This run uses the IHP SG13G2 PDK with a modified .lib file. The gates' delay, capacitance and power values were changed, so the results differ from those of the original IHP SG13G2. The other PDK files (.lef, .gds, wire RC) are unchanged.

<file path="config.mk">
export PLATFORM = ihp-sg13g2
export DESIGN_NAME = arb2_wb_ctrl
export DESIGN_NICKNAME = d
export VERILOG_FILES = /design/src/rtl/arb2_wb_ctrl.sv
export SDC_FILE = /design/constraint.sdc
export NUM_CORES = 1
export LEC_CHECK = 0
export BUFFER_PORTS_ARGS = -buffer_cell sg13g2_buf_1
export CORE_ASPECT_RATIO = 0.75
export CORE_MARGIN = 25
export CORE_UTILIZATION = 35
export CTS_BUF_LIST = sg13g2_buf_8
export DETAILED_ROUTE_END_ITERATION = 7
export LIB_FILES = /design/modified/sg13g2_stdcell_typ_1p20V_25C.lib
export MAX_ROUTING_LAYER = Metal4
export SLEW_MARGIN = 20
export SYNTH_ARGS = -nofsm -noshare
export SYNTH_HDL_FRONTEND = slang
export SYNTH_SLANG_ARGS = --single-unit
</file>
<file path="constraint.sdc">
create_clock -name clk -period 1.7 [get_ports clk]
set_input_delay 0.085 -clock clk [delete_from_list [all_inputs] [get_ports clk]]
set_output_delay 0.085 -clock clk [all_outputs]
set_load 0.01 [all_outputs]
</file>
<file path="src/rtl/arb2_wb_ctrl.sv">
// Two-requester round-robin arbiter that owns a shared write-back path with one registered output beat.
// Optional macro ARB2_BURST_LIMIT_EN forces a grant to be released after MAX_BEATS beats when the other side waits.
module arb2_wb_ctrl #(
    parameter int MAX_BEATS = 4
) (
    input  logic        clk,
    input  logic        reset,
    input  logic        req0,
    input  logic        req1,
    input  logic        last0,
    input  logic        last1,
    input  logic [31:0] data0,
    input  logic [31:0] data1,
    output logic        gnt0,
    output logic        gnt1,
    output logic        ack0,
    output logic        ack1,
    output logic        sel,
    output logic        out_valid,
    output logic [31:0] out_data,
    output logic        out_src,
    input  logic        out_ready
);

    typedef enum logic [1:0] {IDLE, GRANT0, GRANT1} state_t;

    state_t state, state_next;
    logic   ptr, ptr_next;
    logic   slot_free, ack_any, cur_last, limit_hit;

    if (MAX_BEATS < 2 || MAX_BEATS > 15) begin : g_max_beats_range
        $error("arb2_wb_ctrl: MAX_BEATS must be within 2..15");
    end

    assign gnt0      = (state == GRANT0);
    assign gnt1      = (state == GRANT1);
    assign sel       = (state == GRANT1);
    assign slot_free = !out_valid || out_ready;
    assign ack0      = gnt0 && req0 && slot_free;
    assign ack1      = gnt1 && req1 && slot_free;
    assign ack_any   = ack0 || ack1;
    assign cur_last  = sel ? last1 : last0;

`ifdef ARB2_BURST_LIMIT_EN
    localparam logic [3:0] LIMIT = 4'(MAX_BEATS);

    logic [3:0] beat_cnt;
    logic       other_req;

    assign other_req = sel ? req0 : req1;
    // Count saturates at LIMIT, so a long burst with nobody waiting can still be cut once the other side shows up.
    assign limit_hit = ack_any && (beat_cnt >= LIMIT - 4'd1) && other_req;

    always_ff @(posedge clk or negedge reset) begin
        if (!reset) begin
            beat_cnt <= 4'd0;
        end else if (state_next != state) begin
            beat_cnt <= 4'd0;
        end else if (ack_any && (beat_cnt != LIMIT)) begin
            beat_cnt <= beat_cnt + 4'd1;
        end
    end
`else
    assign limit_hit = 1'b0;
`endif

    always_ff @(posedge clk or negedge reset) begin
        if (!reset) begin
            state <= IDLE;
            ptr   <= 1'b0;
        end else begin
            state <= state_next;
            ptr   <= ptr_next;
        end
    end

    // Grants always pass through IDLE, which gives the one-cycle arbitration latency and a clean burst boundary.
    always_comb begin
        state_next = state;
        ptr_next   = ptr;
        case (state)
            IDLE: begin
                if (req0 && req1) begin
                    state_next = ptr ? GRANT1 : GRANT0;
                end else if (req0) begin
                    state_next = GRANT0;
                end else if (req1) begin
                    state_next = GRANT1;
                end
            end
            GRANT0, GRANT1: begin
                if (ack_any && (cur_last || limit_hit)) begin
                    state_next = IDLE;
                    ptr_next   = !sel;
                end
            end
            default: state_next = IDLE;
        endcase
    end

    // Output slot: a new beat may replace the one being drained in the same cycle.
    always_ff @(posedge clk or negedge reset) begin
        if (!reset) begin
            out_valid <= 1'b0;
            out_data  <= 32'd0;
            out_src   <= 1'b0;
        end else if (ack_any) begin
            out_valid <= 1'b1;
            out_data  <= sel ? data1 : data0;
            out_src   <= sel;
        end else if (out_ready) begin
            out_valid <= 1'b0;
        end
    end

endmodule
</file>
<file path="ihp-sg13g2_excerpts/config.mk">
# Excerpt of ihp-sg13g2/config.mk
# A value set with ?= is a default, which the design's own settings replace.
export DONT_USE_CELLS += \
sg13g2_lgcp_1 \
sg13g2_sighold \
sg13g2_slgcp_1 \
sg13g2_dfrbp_2
export CORE_MARGIN ?= 17.5
export PLACE_DENSITY ?= 0.65
export MIN_ROUTING_LAYER    ?= Metal2
export MAX_ROUTING_LAYER    ?= Metal5
</file>
<file path="ihp-sg13g2_excerpts/tech.lef">
# Excerpt of ihp-sg13g2/lef/sg13g2_tech.lef
LAYER Metal1
  TYPE ROUTING ;
  DIRECTION HORIZONTAL ;
  PITCH 0.42 ;
  WIDTH 0.16 ;
END Metal1
LAYER Metal2
  TYPE ROUTING ;
  DIRECTION VERTICAL ;
  PITCH 0.48 ;
  WIDTH 0.20 ;
END Metal2
LAYER Metal3
  TYPE ROUTING ;
  DIRECTION HORIZONTAL ;
  PITCH 0.42 ;
  WIDTH 0.20 ;
END Metal3
LAYER Metal4
  TYPE ROUTING ;
  DIRECTION VERTICAL ;
  PITCH 0.48 ;
  WIDTH 0.20 ;
END Metal4
LAYER Metal5
  TYPE ROUTING ;
  DIRECTION HORIZONTAL ;
  PITCH 0.42 ;
  WIDTH 0.20 ;
END Metal5
# Excerpt of ihp-sg13g2/lef/sg13g2_stdcell.lef
SITE CoreSite
  CLASS CORE ;
  SIZE 0.48 BY 3.78 ;
END CoreSite
</file>
<file path="ihp-sg13g2_excerpts/setRC.tcl">
# Excerpt of ihp-sg13g2/setRC.tcl
# kohm/um and pF/um, for estimates until the routed wires are extracted.
set_layer_rc -layer Metal2 -resistance 2.53519E-03 -capacitance 1.69121E-04
set_layer_rc -layer Metal3 -resistance 1.54329E-03 -capacitance 1.82832E-04
set_layer_rc -layer Metal4 -resistance 6.31424E-04 -capacitance 1.66454E-04
set_layer_rc -layer Metal5 -resistance 6.84051E-04 -capacitance 8.57431E-05
set_wire_rc -signal -resistance 2.07259E-03 -capacitance 1.73072E-04
set_wire_rc -clock -resistance 2.48603E-03 -capacitance 1.44812E-04
</file>
<file path="ihp-sg13g2_excerpts/modified/cells.lib">
/* modified .lib (not the original values) */
/* An excerpt, not the whole library; the values are the modified ones that the flow read. It holds,
   for a selection of cell families, the type with the most total area after synthesis of the first
   run. It also covers part of the worst setup path after layout of the first run. Some of that
   path's arcs have their delay table, with only the index points near the path's slews and loads.
   Further tables are examples, with their first few index points only. Other cells, attributes and
   tables are omitted. */
/* /design/modified/sg13g2_stdcell_typ_1p20V_25C.lib (modified) */
library (sg13g2_stdcell_typ_1p20V_25C) {
  delay_model : table_lookup;
  capacitive_load_unit (1,pf);
  leakage_power_unit : "1pW";
  time_unit : "1ns";
  voltage_unit : "1V";
  nom_voltage : 1.2;
  power_lut_template (POWER_7x7ds1) {
    variable_1 : input_transition_time;
    variable_2 : total_output_net_capacitance;
  }
  lu_table_template (TIMING_DELAY_7x7ds1) {
    variable_1 : input_net_transition;
    variable_2 : total_output_net_capacitance;
  }
  power_lut_template (passive_POWER_7x1ds1) {
    variable_1 : input_transition_time;
  }
  cell (sg13g2_a21oi_1) {
    area : 9.072;
    cell_leakage_power : 56.0937;
    pin (Y) {
      direction : "output";
      function : "!((A1*A2)+B1)";
      timing () {
        related_pin : "A1";
        timing_sense : negative_unate;
        timing_type : combinational;
        cell_rise (TIMING_DELAY_7x7ds1) {
          index_1 ("0.0186, 0.0966, 0.174");
          index_2 ("0.001, 0.0234, 0.039");
          values ( \
            "0.0727108, 0.27699, 0.416541", \
            "0.112604, 0.327301, 0.467509", \
            "0.134442, 0.369601, 0.511593" \
          );
        }
      }
    }
    pin (A1) {
      direction : "input";
      capacitance : 0.00204947;
      rise_capacitance : 0.00203043;
      fall_capacitance : 0.00206851;
    }
    pin (A2) {
      direction : "input";
      capacitance : 0.00207365;
      rise_capacitance : 0.00210516;
      fall_capacitance : 0.00204215;
    }
    pin (B1) {
      direction : "input";
      capacitance : 0.00195724;
      rise_capacitance : 0.00200518;
      fall_capacitance : 0.0019093;
    }
  }
  cell (sg13g2_and4_2) {
    area : 16.3296;
    cell_leakage_power : 88.1178;
    pin (X) {
      direction : "output";
      function : "(A*B*C*D)";
      timing () {
        related_pin : "A";
        timing_sense : positive_unate;
        timing_type : combinational;
        cell_rise (TIMING_DELAY_7x7ds1) {
          index_1 ("0.0186, 0.0966");
          index_2 ("0.001, 0.0468");
          values ( \
            "0.196333, 0.333652", \
            "0.240432, 0.378052" \
          );
        }
      }
    }
    pin (A) {
      direction : "input";
      capacitance : 0.00211257;
      rise_capacitance : 0.00210481;
      fall_capacitance : 0.00212034;
    }
    pin (B) {
      direction : "input";
      capacitance : 0.0022184;
      rise_capacitance : 0.00225323;
      fall_capacitance : 0.00218357;
    }
    pin (C) {
      direction : "input";
      capacitance : 0.00221645;
      rise_capacitance : 0.00225952;
      fall_capacitance : 0.00217337;
    }
    pin (D) {
      direction : "input";
      capacitance : 0.00222242;
      rise_capacitance : 0.00227387;
      fall_capacitance : 0.00217097;
    }
  }
  cell (sg13g2_buf_1) {
    area : 7.2576;
    pin (X) {
      direction : "output";
      function : "A";
      timing () {
        related_pin : "A";
        timing_sense : positive_unate;
        timing_type : combinational;
        cell_rise (TIMING_DELAY_7x7ds1) {
          index_1 ("0.0186, 0.0966");
          index_2 ("0.001, 0.0234");
          values ( \
            "0.0810125, 0.187963", \
            "0.135248, 0.243242" \
          );
        }
      }
    }
    pin (A) {
      direction : "input";
      capacitance : 0.00176544;
      rise_capacitance : 0.00178833;
      fall_capacitance : 0.00174256;
    }
  }
  cell (sg13g2_buf_16) {
    area : 45.36;
    cell_leakage_power : 498.74;
    pin (X) {
      direction : "output";
      function : "A";
      internal_power () {
        related_pin : "A";
        rise_power (POWER_7x7ds1) {
          index_1 ("0.0186, 0.0966");
          index_2 ("0.001, 0.3744");
          values ( \
            "0.0820372, 0.0912938", \
            "0.0807472, 0.0871721" \
          );
        }
      }
    }
    pin (A) {
      direction : "input";
      capacitance : 0.0132989;
      rise_capacitance : 0.0135219;
      fall_capacitance : 0.0130759;
    }
  }
  cell (sg13g2_buf_2) {
    area : 9.072;
    pin (X) {
      direction : "output";
      function : "A";
      timing () {
        related_pin : "A";
        timing_sense : positive_unate;
        timing_type : combinational;
        cell_rise (TIMING_DELAY_7x7ds1) {
          index_1 ("0.0186, 0.0966, 0.174, 0.3294");
          index_2 ("0.001, 0.0468, 0.078");
          values ( \
            "0.0913913, 0.205709, 0.277046", \
            "0.152419, 0.268498, 0.339757", \
            "0.191905, 0.310399, 0.381767", \
            "0.249051, 0.374439, 0.444644" \
          );
        }
      }
    }
    pin (A) {
      direction : "input";
      capacitance : 0.00204302;
      rise_capacitance : 0.00207714;
      fall_capacitance : 0.00200891;
    }
  }
  cell (sg13g2_dfrbpq_1) {
    area : 48.9888;
    cell_leakage_power : 193.996;
    pin (Q) {
      direction : "output";
      function : "IQ";
      timing () {
        related_pin : "CLK";
        timing_sense : non_unate;
        timing_type : rising_edge;
        cell_rise (TIMING_DELAY_7x7ds1) {
          index_1 ("0.0186, 0.0966");
          index_2 ("0.001, 0.0234");
          values ( \
            "0.218837, 0.310178", \
            "0.271436, 0.363583" \
          );
        }
      }
    }
    pin (CLK) {
      direction : "input";
      capacitance : 0.00285277;
      rise_capacitance : 0.00305843;
      fall_capacitance : 0.00261283;
      internal_power () {
        rise_power (passive_POWER_7x1ds1) {
          index_1 ("0.0186, 0.0966");
          values ( \
            "0.0106049, 0.0102341" \
          );
        }
      }
    }
    pin (D) {
      direction : "input";
      capacitance : 0.00146221;
      rise_capacitance : 0.00145182;
      fall_capacitance : 0.00147261;
    }
    pin (RESET_B) {
      direction : "input";
      capacitance : 0.00523926;
      rise_capacitance : 0.00524949;
      fall_capacitance : 0.00523073;
    }
    ff (IQ,IQN) {
      clear : "RESET_B'";
      clocked_on : "CLK";
      next_state : "D";
    }
  }
  cell (sg13g2_mux2_1) {
    area : 18.144;
    cell_leakage_power : 130.56;
    pin (X) {
      direction : "output";
      function : "(!S*A0)+(S*A1)";
      timing () {
        related_pin : "A0";
        timing_sense : positive_unate;
        timing_type : combinational;
        cell_rise (TIMING_DELAY_7x7ds1) {
          index_1 ("0.0186, 0.0966");
          index_2 ("0.001, 0.0234, 0.039");
          values ( \
            "0.0902045, 0.170837, 0.221519", \
            "0.130753, 0.211765, 0.262558" \
          );
        }
      }
      internal_power () {
        related_pin : "S";
        rise_power (POWER_7x7ds1) {
          index_1 ("0.0186, 0.0966, 0.174");
          index_2 ("0.001, 0.0234, 0.039");
          values ( \
            "0.00689835, 0.0071876, 0.0072085", \
            "0.00682893, 0.00710351, 0.0071479", \
            "0.00680521, 0.00702599, 0.00707281" \
          );
        }
      }
    }
    pin (A0) {
      direction : "input";
      capacitance : 0.00214102;
      rise_capacitance : 0.00217372;
      fall_capacitance : 0.00210832;
    }
    pin (A1) {
      direction : "input";
      capacitance : 0.00222115;
      rise_capacitance : 0.00225371;
      fall_capacitance : 0.00218859;
    }
    pin (S) {
      direction : "input";
      capacitance : 0.00388874;
      rise_capacitance : 0.00392437;
      fall_capacitance : 0.0038531;
    }
  }
  cell (sg13g2_nand2b_1) {
    area : 9.072;
    cell_leakage_power : 61.7366;
    pin (Y) {
      direction : "output";
      function : "!(!A_N*B)";
      timing () {
        related_pin : "A_N";
        timing_sense : positive_unate;
        timing_type : combinational;
        cell_rise (TIMING_DELAY_7x7ds1) {
          index_1 ("0.0186, 0.0966");
          index_2 ("0.001, 0.0234, 0.039");
          values ( \
            "0.087511, 0.197506, 0.270621", \
            "0.143541, 0.254495, 0.327924" \
          );
        }
      }
    }
    pin (A_N) {
      direction : "input";
      capacitance : 0.00199554;
      rise_capacitance : 0.00202217;
      fall_capacitance : 0.00196891;
    }
    pin (B) {
      direction : "input";
      capacitance : 0.00269258;
      rise_capacitance : 0.0027979;
      fall_capacitance : 0.00258727;
    }
  }
  cell (sg13g2_nor2b_1) {
    area : 9.072;
    cell_leakage_power : 91.1806;
    pin (Y) {
      direction : "output";
      function : "!(A+!B_N)";
      timing () {
        related_pin : "B_N";
        timing_sense : positive_unate;
        timing_type : combinational;
        cell_rise (TIMING_DELAY_7x7ds1) {
          index_1 ("0.0966, 0.174");
          index_2 ("0.001, 0.0234");
          values ( \
            "0.121243, 0.272533", \
            "0.146037, 0.297535" \
          );
        }
      }
    }
    pin (A) {
      direction : "input";
      capacitance : 0.00213414;
      rise_capacitance : 0.00218809;
      fall_capacitance : 0.00208019;
    }
    pin (B_N) {
      direction : "input";
      capacitance : 0.00165413;
      rise_capacitance : 0.00167617;
      fall_capacitance : 0.00163209;
    }
  }
  cell (sg13g2_o21ai_1) {
    area : 9.072;
    cell_leakage_power : 73.4512;
    pin (Y) {
      direction : "output";
      function : "!((A1+A2)*B1)";
      timing () {
        related_pin : "A1";
        timing_sense : negative_unate;
        timing_type : combinational;
        cell_rise (TIMING_DELAY_7x7ds1) {
          index_1 ("0.0186, 0.0966, 0.174");
          index_2 ("0.001, 0.0234, 0.039");
          values ( \
            "0.124994, 0.418182, 0.61894", \
            "0.178301, 0.47878, 0.680067", \
            "0.212963, 0.530641, 0.732664" \
          );
        }
      }
    }
    pin (A1) {
      direction : "input";
      capacitance : 0.00300068;
      rise_capacitance : 0.00308312;
      fall_capacitance : 0.00291824;
    }
    pin (A2) {
      direction : "input";
      capacitance : 0.00297313;
      rise_capacitance : 0.00313951;
      fall_capacitance : 0.00280676;
    }
    pin (B1) {
      direction : "input";
      capacitance : 0.00285657;
      rise_capacitance : 0.00293666;
      fall_capacitance : 0.00277648;
    }
  }
}
</file>
The following results are with the modified .lib, not the original.
The excerpt's cells in the synthesized netlist of the first run
instances and area
  cell              number  total area (sq um)
  dfrbpq_1          37      1812.6
  mux2_1            63      1143.1
  buf_16            3       136.1
  buf_2             4       36.3
  nand2b_1          3       27.2
  nor2b_1           3       27.2
  a21oi_1           2       18.1
  and4_2            1       16.3
  o21ai_1           1       9.1
  buf_1             1       7.3
  other types (11)  15      186.9
  all cells         133     3420.1

Cell delays on the worst setup path of the routed design of the first run
With extracted wires. A load is pins plus wire; the timer also models wire resistance, so a delay can differ from the table's value at that load.

launch
  kind = register -> output
  launch clock arrival = 0.2780 ns

arc by arc
  cell      arc       edge in and out  wire delay to the input (ns)  input transition (ns)  fanout  load (pF)  arc delay (ns)
  dfrbpq_1  CLK to Q  rise to rise     0.0000                        0.0429                 7       0.0226     0.3236
  nor2b_1   B_N to Y  rise to rise     0.0002                        0.1381                 2       0.0073     0.1773
  buf_2     A to X    rise to rise     0.0000                        0.0995                 8       0.0503     0.2774
  buf_2     A to X    rise to rise     0.0010                        0.1781                 5       0.0222     0.2482
  buf_1     A to X    rise to rise     0.0001                        0.0966                 1       0.0138     0.1968

end of the path
  arrival time = 1.5029 ns
  data required time = 1.6150 ns
  setup slack = 0.1121 ns

The following results are with the modified .lib, not the original.
==> results of run 1 <==
[worst min-delay path, cell delays in order]
cell and delay, ps:
buf_1 80, mux2_1 100, mux2_1 100
[repair_timing]
action | in CTS | in global routing
pin swaps | 0 | 1
setup endpoints to repair | 1 | 23
resized for setup | 1 | 5
setup buffers | 0 | 1
[final timing paths]
path                                           from                       end  slack (ps)
setup reg to reg               state[1]$_DFFE_PN0P_  out_data[13]$_DFFE_PN0P_         110
hold / removal                            data1[12]  out_data[12]$_DFFE_PN0P_         160
max in group asynchronous                     reset  out_data[17]$_DFFE_PN0P_         950
hold reg to reg            out_data[27]$_DFFE_PN0P_  out_data[27]$_DFFE_PN0P_         420
min in group asynchronous                     reset  out_data[26]$_DFFE_PN0P_         440
setup / recovery               state[1]$_DFFE_PN0P_                       sel         110
[flip-flops by register name, indices dropped and copies added (netlist names)]
register / cells
out_data: 32
state: 2
out_src: 1
out_valid: 1
ptr: 1
[where the power goes]
part | switching, mW | internal (mW)
Combinational | 0.526 | 0.681
Sequential | 0.117 | 1.72
Clock | 0.205 | 0.437
Total | 0.848 | 2.83
[layout make-up]
cell class | count | area (um^2) | share of cell area, %
clock inverter | 3 | 16.3 | 0.367
clock buffer | 9 | 212 | 4.77
sequential | 37 | 1810 | 40.7
multi-input combinational | 87 | 1400 | 31.6
timing repair buffer | 133 | 1000 | 22.6
[through the flow]
step | cells | util, %
after floorplan | 133 | -
after global placement | 256 | 44.4
after detailed placement | 256 | 44.4
after CTS | 268 | 46.9
after global routing | 269 | 47.2
final | 269 | 47.2
[cells by family after synthesis]
logic type	after synthesis	share of synthesized area [%]
flops	37	53.0
simple gates	17	4.88
buf+inv	9	5.94
compound gates	5	1.59
mux	65	34.6
[Yosys cell counts]
cell / n / area share (%)
a21oi_2: 1 / 0.42
nand3_1: 1 / 0.27
o21ai_1: 1 / 0.27
nor2_1: 1 / 0.21
buf_8: 1 / 0.69
a21o_1: 1 / 0.37
nand2b_1: 3 / 0.80
and2_1: 1 / 0.27
and3_1: 1 / 0.37
nor2b_1: 3 / 0.80
a21oi_1: 2 / 0.53
mux2_2: 2 / 1.2
nor3_1: 2 / 0.53
nand2_1: 2 / 0.42
buf_1: 1 / 0.21
and4_2: 1 / 0.48
dfrbpq_1: 37 / 53
buf_2: 4 / 1.1
nand3b_1: 2 / 0.74
buf_16: 3 / 4.0
mux2_1: 63 / 33
[routing by layer]
layer / share of wire (%) / vias to the layer above / wire length, um
Metal2: 47 / 623 / 3770
Metal5: 0 / - / 0
Metal1: - / 781 / -
Metal3: 53 / 13 / 4280
Metal4: 0.51 / 0 / 41
==> metrics.md, run 1 <==
| Metric | Value |
|---|---|
| Synth Cell Area | 0.00342 mm^2 |
| Slack of the critical path | 112 ps |
| Worst path arrival time | 1500 ps |
| Max Cap Violations | 0 |
| Area grow syn2layout | 30.1% |
| Worst-Skew Late Latency | 280 ps |
| First-pass GRT wire length | 11300 um |
| Clock sink count | 37 |
| CORE AREA | 0.00942 mm^2 |
| Iteration-0 DRC Markers | 66 |
| Commonest non-fill, non-tap cells in the layout | buf_1 (123), mux2_1 (63), dfrbpq_1 (37), buf_8 (10), buf_2 (8) |
| Layer with the highest usage | Metal2 |
| Metal2 Usage GRT | between 10% and 20% |
| Chip width | 164 um |
| Routability-driven placement congestion ratio | ~0.73 |
| #FFs+latches synth | 37 |
| Commonest non-fill, non-tap cell in the layout | buf_1 |
| Share of cells above drive strength 1 | 8.55% |
| # Taps | 0 |
| Status | finished clean |
| Placed Area | 0.00419 mm^2 |
| Crit path top cell by count | buf_2 |
| DR WL/cell | 30.1 um |
| Vias in the first global route | 1647 |
| Fillcell total | 551 |
| Nets | 339 |
| RSZ-0062 raised after global routing | yes |
| Avg Inst Size Synth | 25.7 um^2 |
| Crit path max-delay family | buffers and inverters |
| CP max-delay cell | dfrbpq_1 |
| Detail Route Antenna Nets | 0 |
| Final period util | slightly above 90% |
| Post-place setup slack | approximately 15 ps |
| Drc violations | 0 |
| Reg2reg path depth | 5 |
| I/O Pins | 110 |
| CP cell instances | nor2b_1, buf_2, buf_2, buf_1 |
| Leakage | approximately 120 nW |
| Initial antenna violation count | 0 |
| Final Max Slew Viols | 0 |
| WP depth | 4 |
| Pre-antenna DRT Iters | 4 |
| Max VDD drop | 5.31 mV |
| H-tree depth | 3 |
| Post-route minimum period | 1590 ps |
| Max clock buf depth | 2 |
| CTS tree | built |
| Max transition margin | around 86% |
| Final Hold Vio Count | 0 |
| Diode count | 0 |
| Final Cell Area | 0.00445 mm^2 |
| Worst Path Max Fanout | 8 |
| Pins over their fanout limit | 0 |
| PwrDens | 827 mW/mm^2 |
| Final wirelength | 8090 um |
| CP Class | flop to primary output |
| CP endpoint kind | primary output |
| Final Power | 3.68 mW |
| Synth Instances | 133 |
| Metal3 usage | under 10% |
| Sequential area share after synthesis | 53.0% |
| Total number of vias | 1417 |
| Gr usage total | roughly 7% |
| Crit path buf inv count | 3 |
| Setup TNS Final | 0 ps |
| Fin Hold WS | 164 ps |
| IO Port Bufs | 109 |
| Syn Nets | between 200 and 250 |
| Slew @ Worst Pin | between 300 and 400 ps |
| Maximum clock rate | 630 MHz |
| Die ar. | 0.0223 mm^2 |
| Number of buffers created by CTS | 9 |
| Synth warn | 1 |
| Root Buffer | buf_8 |
| Metal4 usage | 0% |
| Req. time, crit path | 1620 ps |
| Worst hold path class | input port to flop |
| Vias/cell | 5.27 |
| Final setup fails | 0 |
| Crit path launch type | flop |
| Pin count of the biggest net entering global routing | 9 |
| Hold path depth | 3 |
| Die Ht | 136 um |
| Slowest Stage Delay on Critical Path | between 300 and 400 ps |
| GRT overflow | 0 |
| Initial Util | approximately 36% |
| Detail Placement HPWL | 7140 um |
| Clock Skew | 1.94 ps |
| Synth cell types | 21 |
| Cts hold-fix bufs | 0 |
| Clock transition at path regs | around 40 ps |
| Row count | 22 |
Power figures use the tool's default switching activity.
==> run 2, diff against run 1 <==
--- a/config.mk
+++ b/config.mk
@@ -13,6 +13,7 @@
 export DETAILED_ROUTE_END_ITERATION = 7
 export LIB_FILES = /design/modified/sg13g2_stdcell_typ_1p20V_25C.lib
 export MAX_ROUTING_LAYER = Metal4
+export SETUP_SLACK_MARGIN = 0.3
 export SLEW_MARGIN = 20
 export SYNTH_ARGS = -nofsm -noshare
 export SYNTH_HDL_FRONTEND = slang
The following results are with the modified .lib, not the original.
==> run 2 against run 1 <==
  * Largest cell class unchanged
  * Register-to-register slack improved by 20 ps
  * Combinational power rose by 28%
  * First-iteration DRC count is 30% lower
  * Global-route usage rose by 0.18 points
  * Via count rose by 2.6%
  * Flip-flop and latch count unchanged
==> metrics.md, run 2 (synthesis results as in run 1) <==
| Metric | Value |
|---|---|
| Status | finished clean |
| Slew @ Worst Pin | 337 ps (-2.65 ps) |
| First-pass GRT wire length | 11700 um (+2.9%) |
| Worst hold path class | input port to flop |
| DR WL/cell | 29.8 um (-0.87%) |
| Crit path max-delay family | buffers and inverters |
| CP cell instances | nand3b_1, a21oi_2, buf_2, buf_8, buf_8, mux2_1 |
| Max clock buf depth | 2 (unchanged) |
| Final setup fails | 0 (unchanged) |
| Net Sw Frac | 22.3% (-0.71 points) |
| # Taps | 0 (unchanged) |
| Placed Area | 0.00419 mm^2 (unchanged) |
| Req. time, crit path | 1820 ps (+200 ps) |
| Routability-driven placement congestion ratio | 0.727 (unchanged) |
| GRT overflow | 0 (unchanged) |
| Share of cells above drive strength 1 | 13.8% (+5.3 points) |
| CP max-delay cell | dfrbpq_2 |
| Drc violations | 0 (unchanged) |
| Commonest non-fill, non-tap cells in the layout | buf_1 (124), mux2_1 (63), dfrbpq_1 (35), buf_8 (20), buf_2 (6) |
| Worst-Skew Late Latency | 280 ps (about the same) |
| Chip width | 164 um (unchanged) |
| Area grow syn2layout | 40.5% |
| Worst path arrival time | 1680 ps (+180 ps) |
| Initial Util | 36.3% (unchanged) |
| Setup TNS Final | 0 ps (unchanged) |
| Pin count of the biggest net entering global routing | 9 (unchanged) |
| Die ar. | 0.0223 mm^2 (unchanged) |
| Hold path depth | 3 (unchanged) |
| I/O Pins | 110 (unchanged) |
| Max transition margin | 86.6% (+0.11 points) |
| CP endpoint kind | flop |
| CP Class | flop to flop |
| Final Power | 4.02 mW (+9.3%) |
| Worst Path Max Fanout | 5 (-3) |
| Fillcell total | 526 (-4.5%) |
| Clock sink count | 37 (unchanged) |
| CTS tree | built |
| Final Cell Area | 0.00480 mm^2 (+8.0%) |
| Hold EP | out_data[12]$_DFFE_PN0P_ |
| Crit path top cell by count | buf_8 |
| Clock power share | 16.0% (-1.4 points) |
| Gr usage total | 6.98% (+0.18 points) |
| Vias/cell | 5.16 (-2.1%) |
| Crit path buf inv count | 3 (unchanged) |
| Nets | 352 (+3.8%) |
| Leakage | 119 nW (-3.2%) |
| Crit path launch type | flop |
| Die Ht | 136 um (unchanged) |
| Largest Register | out_data |
| Iteration-0 DRC Markers | 46 (-30%) |
| Reg2reg path depth | 6 (+1) |
| Pre-antenna DRT Iters | 4 (unchanged) |
| Worst flop-to-flop path startpoint | state[0]$_DFFE_PN0P_ |
| Reg2reg end | out_data[29]$_DFFE_PN0P_ |
| Multi-input logic area | 0.00141 mm^2 (+0.52%) |
| Detail Route Antenna Nets | 0 (unchanged) |
| H-tree depth | 3 (unchanged) |
| Diode count | 0 (unchanged) |
| Largest regs | out_data (32), state (2) |
| Vias in the first global route | 1670 (+1.4%) |
| Seq. cell area | 0.00182 mm^2 (+0.20%) |
| Initial antenna violation count | 0 (unchanged) |
| Int Power | 3.12 mW (+10%) |
| Detail Placement HPWL | 7140 um (unchanged) |
| Total number of vias | 1454 (+2.6%) |
| Max VDD drop | 5.63 mV (+6.1%) |
| HP Start | data1[12] |
| Post-route minimum period | 1570 ps (-20.4 ps) |
| Row count | 22 (unchanged) |
| Pins over their fanout limit | 0 (unchanged) |
| NetSw | 0.899 mW (+6.0%) |
| Cts hold-fix bufs | 0 (unchanged) |
| Commonest non-fill, non-tap cell in the layout | buf_1 |
| Final period util | 92.2% (-1.2 points) |
| Max Cap Violations | 0 (unchanged) |
| CORE AREA | 0.00942 mm^2 (unchanged) |
| Comb pwr share | 38.5% (+5.7 points) |
| Final wirelength | 8410 um (+3.9%) |
| Clock transition at path regs | 40 ps (about the same) |
| Final Hold Vio Count | 0 (unchanged) |
| Number of buffers created by CTS | 9 (unchanged) |
| IO Port Bufs | 109 (unchanged) |
| Clock Skew | 2.34 ps (+0.401 ps) |
| Worst reg2reg setup slack | 130 ps (+20 ps) |
| Final Max Slew Viols | 0 (unchanged) |
| Slowest Stage Delay on Critical Path | 280 ps (-40 ps) |
| RSZ-0062 raised after global routing | yes |
| Maximum clock rate | 638 MHz (+1.3%) |
| PwrDens | 838 mW/mm^2 (+1.2%) |
| Root Buffer | buf_8 |
| Sequential share of power | 45.5% (-4.3 points) |
| Number of flip-flops in the largest register | 32 (unchanged) |
-- run 2: per-stage QoR --
step                      hold WS [ps]  setup WS, ps  utilization (%)  std cells
after floorplan                    221           336                -        133
after global placement             407           128             44.4        256
after detailed placement           408          15.4             44.4        256
after CTS                          148           198             49.2        277
after global routing               159          11.7             51.0        282
final                              163           133             51.0        282
-- run 2: how the worst max path moves through the flow --
stage	slack (ps)	startpoint	to	cells past startpoint
2_1_floorplan	340	state[1]$_DFFE_PN0P_	out_data[10]$_DFFE_PN0P_	5
6_report	130	state[0]$_DFFE_PN0P_	out_data[29]$_DFFE_PN0P_	6
5_1_grt	10	state[0]$_DFFE_PN0P_	ptr$_DFFE_PN0P_	6
4_1_cts	200	state[0]$_DFFE_PN0P_	ptr$_DFFE_PN0P_	6
3_3_place_gp	130	state[1]$_DFFE_PN0P_	out_data[15]$_DFFE_PN0P_	4
3_5_place_dp	20	state[1]$_DFFE_PN0P_	out_data[13]$_DFFE_PN0P_	4
-- run 2: layout make-up --
cell class	count	area share (%)
Multi-Input combinational cell	87	29.4
Timing Repair Buffer	146	28.1
Clock buffer	9	4.42
Clock inverter	3	0.340
Sequential cell	37	37.8
-- run 2: repair_timing --
| item | 4_1_cts | 5_1_grt |
|---|---|---|
| cloned | 0 | 0 |
| pin swaps | 2 | 1 |
| setup buffers | 9 | 5 |
| resized for setup | 26 | 14 |
| endpoints found under the setup margin | 38 | 38 |
-- run 2: metal layers --
layer / vias to the layer above / wire, um / share of wire (%) / GRT usage, %
Metal1: 812 / - / - / -
Metal2: 627 / 4030 / 48 / 10.9
Metal3: 15 / 4290 / 51 / 9.30
Metal4: 0 / 84 / 1.0 / 0
Metal5: - / 0 / 0 / -
-- run 2: power by group through the flow --
stage	clock [mW]	sequential (mW)	combinational [mW]
floorplan	0	1.92	0.771
global placement	0	1.85	1.19
detailed placement	0	1.85	1.20
CTS	0.655	1.84	1.42
global route	0.691	1.87	1.69
finish	0.643	1.83	1.55
-- run 2: tightest hold or removal path: cells and delay by family --
kind	cells	cell delay, ps
mux	2	200
buf+inv	1	80
==> run 3, diff against run 2 <==
--- a/config.mk
+++ b/config.mk
@@ -6,7 +6,6 @@
 export NUM_CORES = 1
 export LEC_CHECK = 0
 export BUFFER_PORTS_ARGS = -buffer_cell sg13g2_buf_1
-export CORE_ASPECT_RATIO = 0.75
 export CORE_MARGIN = 25
 export CORE_UTILIZATION = 35
 export CTS_BUF_LIST = sg13g2_buf_8
@@ -14,7 +13,6 @@
 export LIB_FILES = /design/modified/sg13g2_stdcell_typ_1p20V_25C.lib
 export MAX_ROUTING_LAYER = Metal4
 export SETUP_SLACK_MARGIN = 0.3
-export SLEW_MARGIN = 20
 export SYNTH_ARGS = -nofsm -noshare
 export SYNTH_HDL_FRONTEND = slang
 export SYNTH_SLANG_ARGS = --single-unit
The following results are with the modified .lib, not the original.
==> run 3 against run 2 <==
  * Register-to-register slack better by 110 ps
  * Utilization is 1.3 points higher
  * Cell count is 0.71% lower
  * Sequential share of layout area is 0.42 points lower
  * Flip-flop and latch count stayed put
  * Combinational power is 4% higher
  * Final area is 1.1% higher
  * Total power is 2.0% higher
  * Via count is 2.1% lower
  * Clock-buffer cell count stayed put
  * Highest routed layer unchanged
==> metrics.md, run 3 (synthesis results as in run 1) <==
| Metric | Value |
|---|---|
| Final Power | 4.10 mW (+2.0%) |
| Hold path depth | 3 (unchanged) |
| Max clock buf depth | 2 (unchanged) |
| CP Class | flop to flop |
| CORE AREA | 0.00930 mm^2 (-1.3%) |
| Max Cap Violations | 0 (unchanged) |
| Req. time, crit path | 1820 ps (about the same) |
| # Taps | 0 (unchanged) |
| Commonest non-fill, non-tap cell in the layout | buf_1 |
| Post-route minimum period | 1460 ps (-106 ps) |
| Number of buffers created by CTS | 9 (unchanged) |
| Initial Util | 36.8% (+0.47 points) |
| H-tree depth | 3 (unchanged) |
| Max VDD drop | 5.50 mV (-2.3%) |
| Placed Area | 0.00418 mm^2 (about the same) |
| Metal3 WL post-DR | 4290 um (about the same) |
| Die ar. | 0.0222 mm^2 (-0.46%) |
| Row count | 25 (+14%) |
| Util after Layout | 52.3% (+1.3 points) |
| GRT overflow | 0 (unchanged) |
| Fin Hold WS | 137 ps (-26.3 ps) |
| DR WL/cell | 30.0 um (+0.52%) |
| Gr usage total | 6.95% (-0.032 points) |
| Crit path launch type | flop |
| Worst path arrival time | 1580 ps (-100 ps) |
| Clock Skew | 4.22 ps (+1.88 ps) |
| Reg2reg end | ptr$_DFFE_PN0P_ |
| Commonest non-fill, non-tap cells in the layout | buf_1 (123), mux2_1 (63), dfrbpq_1 (35), buf_8 (21), buf_2 (5) |
| Wl on Metal2 | 4070 um (+0.94%) |
| Iteration-0 DRC Markers | 45 (-2.2%) |
| Max transition margin | 85.0% (-1.6 points) |
| Diode count | 0 (unchanged) |
| Hold EP | state[0]$_DFFE_PN0P_ |
| Pin count of the biggest net entering global routing | 9 (unchanged) |
| Worst hold path class | input port to flop |
| Initial antenna violation count | 0 (unchanged) |
| Pre-antenna DRT Iters | 4 (unchanged) |
| I/O Pins | 110 (unchanged) |
| HP Start | req0 |
| Largest regs | out_data (32), state (2) |
| Final Non-Filler Cells | 280 (-0.71%) |
| Nets | 350 (-0.57%) |
| CP Launch Point | state[0]$_DFFE_PN0P_ |
| Maximum clock rate | 684 MHz (+7.2%) |
| Worst Path Max Fanout | 4 (-1) |
| RSZ-0062 raised after global routing | yes |
| Number of flip-flops in the largest register | 32 (unchanged) |
| Status | finished clean |
| Die Ht | 149 um (+9.8%) |
| Pins over their fanout limit | 0 (unchanged) |
| Detail Placement HPWL | 7110 um (-0.39%) |
| Clock sink count | 37 (unchanged) |
| Reg2reg path depth | 6 (unchanged) |
| CTS tree | built |
| Routability-driven placement congestion ratio | 0.733 (+0.95%) |
| Final wirelength | 8390 um (-0.19%) |
| Worst reg2reg setup slack | 240 ps (+110 ps) |
| Area grow syn2layout | 42.1% |
| Worst-Skew Late Latency | 280 ps (about the same) |
| Final period util | 86.0% (-6.2 points) |
| Drc violations | 0 (unchanged) |
| Largest Register | out_data |
| Detail Route Antenna Nets | 0 (unchanged) |
| PwrDens | 844 mW/mm^2 (+0.81%) |
| Final setup fails | 0 (unchanged) |
| Share of cells above drive strength 1 | 13.6% (-0.26 points) |
| Cts hold-fix bufs | 0 (unchanged) |
| Root Buffer | buf_8 |
| WL Metal4 | 35 um (-58%) |
| Final Hold Vio Count | 0 (unchanged) |
| Clock transition at path regs | 50 ps (about the same) |
| Worst flop-to-flop path startpoint | state[0]$_DFFE_PN0P_ |
| IO Port Bufs | 109 (unchanged) |
| Final Cell Area | 0.00486 mm^2 (+1.1%) |
| Total number of vias | 1423 (-2.1%) |
| Slew @ Worst Pin | 377 ps (+39.5 ps) |
| Vias in the first global route | 1666 (-0.24%) |
| Final Max Slew Viols | 0 (unchanged) |
| Chip width | 149 um (-9.3%) |
| Vias/cell | 5.08 (-1.4%) |
| First-pass GRT wire length | 11700 um (-0.19%) |
| Post-Place Cells | 256 (unchanged) |
| CP endpoint kind | flop |
| Leakage | 115 nW (-3.1%) |
[run 3: metal layers]
| layer | global-route usage [%] | part of all wire (%) |
|---|---|---|
| Metal3 | 9.22 | 51 |
| Metal5 | - | 0 |
| Metal2 | 10.9 | 48 |
| Metal4 | 0 | 0.42 |
[run 3: worst max-delay path by stage]
stage,to,slack (ps),depth (start not counted)
final,ptr$_DFFE_PN0P_,240,6
after global routing,ptr$_DFFE_PN0P_,130,6
after CTS,ptr$_DFFE_PN0P_,270,6
after detailed placement,out_data[13]$_DFFE_PN0P_,-50,4
after global placement,out_data[31]$_DFFE_PN0P_,110,5
after floorplan,out_data[10]$_DFFE_PN0P_,340,5
[run 3: layout make-up]
cell class	count	area [um^2]
fill	525	4440
multi-input combinational	87	1410
sequential	37	1820
clock inverter	3	16.3
clock buffer	9	212
timing repair buffer	144	1400
[run 3: report_power, final]
| part | switching [mW] | internal (mW) | total (mW) |
|---|---|---|---|
| sequential | 0.123 | 1.72 | 1.84 |
| combinational | 0.579 | 1.03 | 1.61 |
| clock | 0.210 | 0.437 | 0.647 |
| total | 0.912 | 3.19 | 4.10 |
[run 3: critical path, stage by stage (launching register included)]
cell,delay [ps]
dfrbpq_2,280
nand3b_1,220
a21oi_2,210
buf_8,190
buf_1,140
nand2_2,90
a21o_1,180
[run 3: metrics by stage]
step / setup slack [ps] / setup TNS (ps)
after detailed placement: -48.5 / -362
after floorplan: 336 / 0
after global routing: 134 / 0
after global placement: 111 / 0
after CTS: 266 / 0
final: 238 / 0
[run 3: what timing repair did]
action | in CTS | in global routing
resized for setup | 35 | 8
gates cloned | 0 | 0
setup endpoints to repair | 37 | 37
pin swaps | 3 | 1
setup buffers | 8 | 4
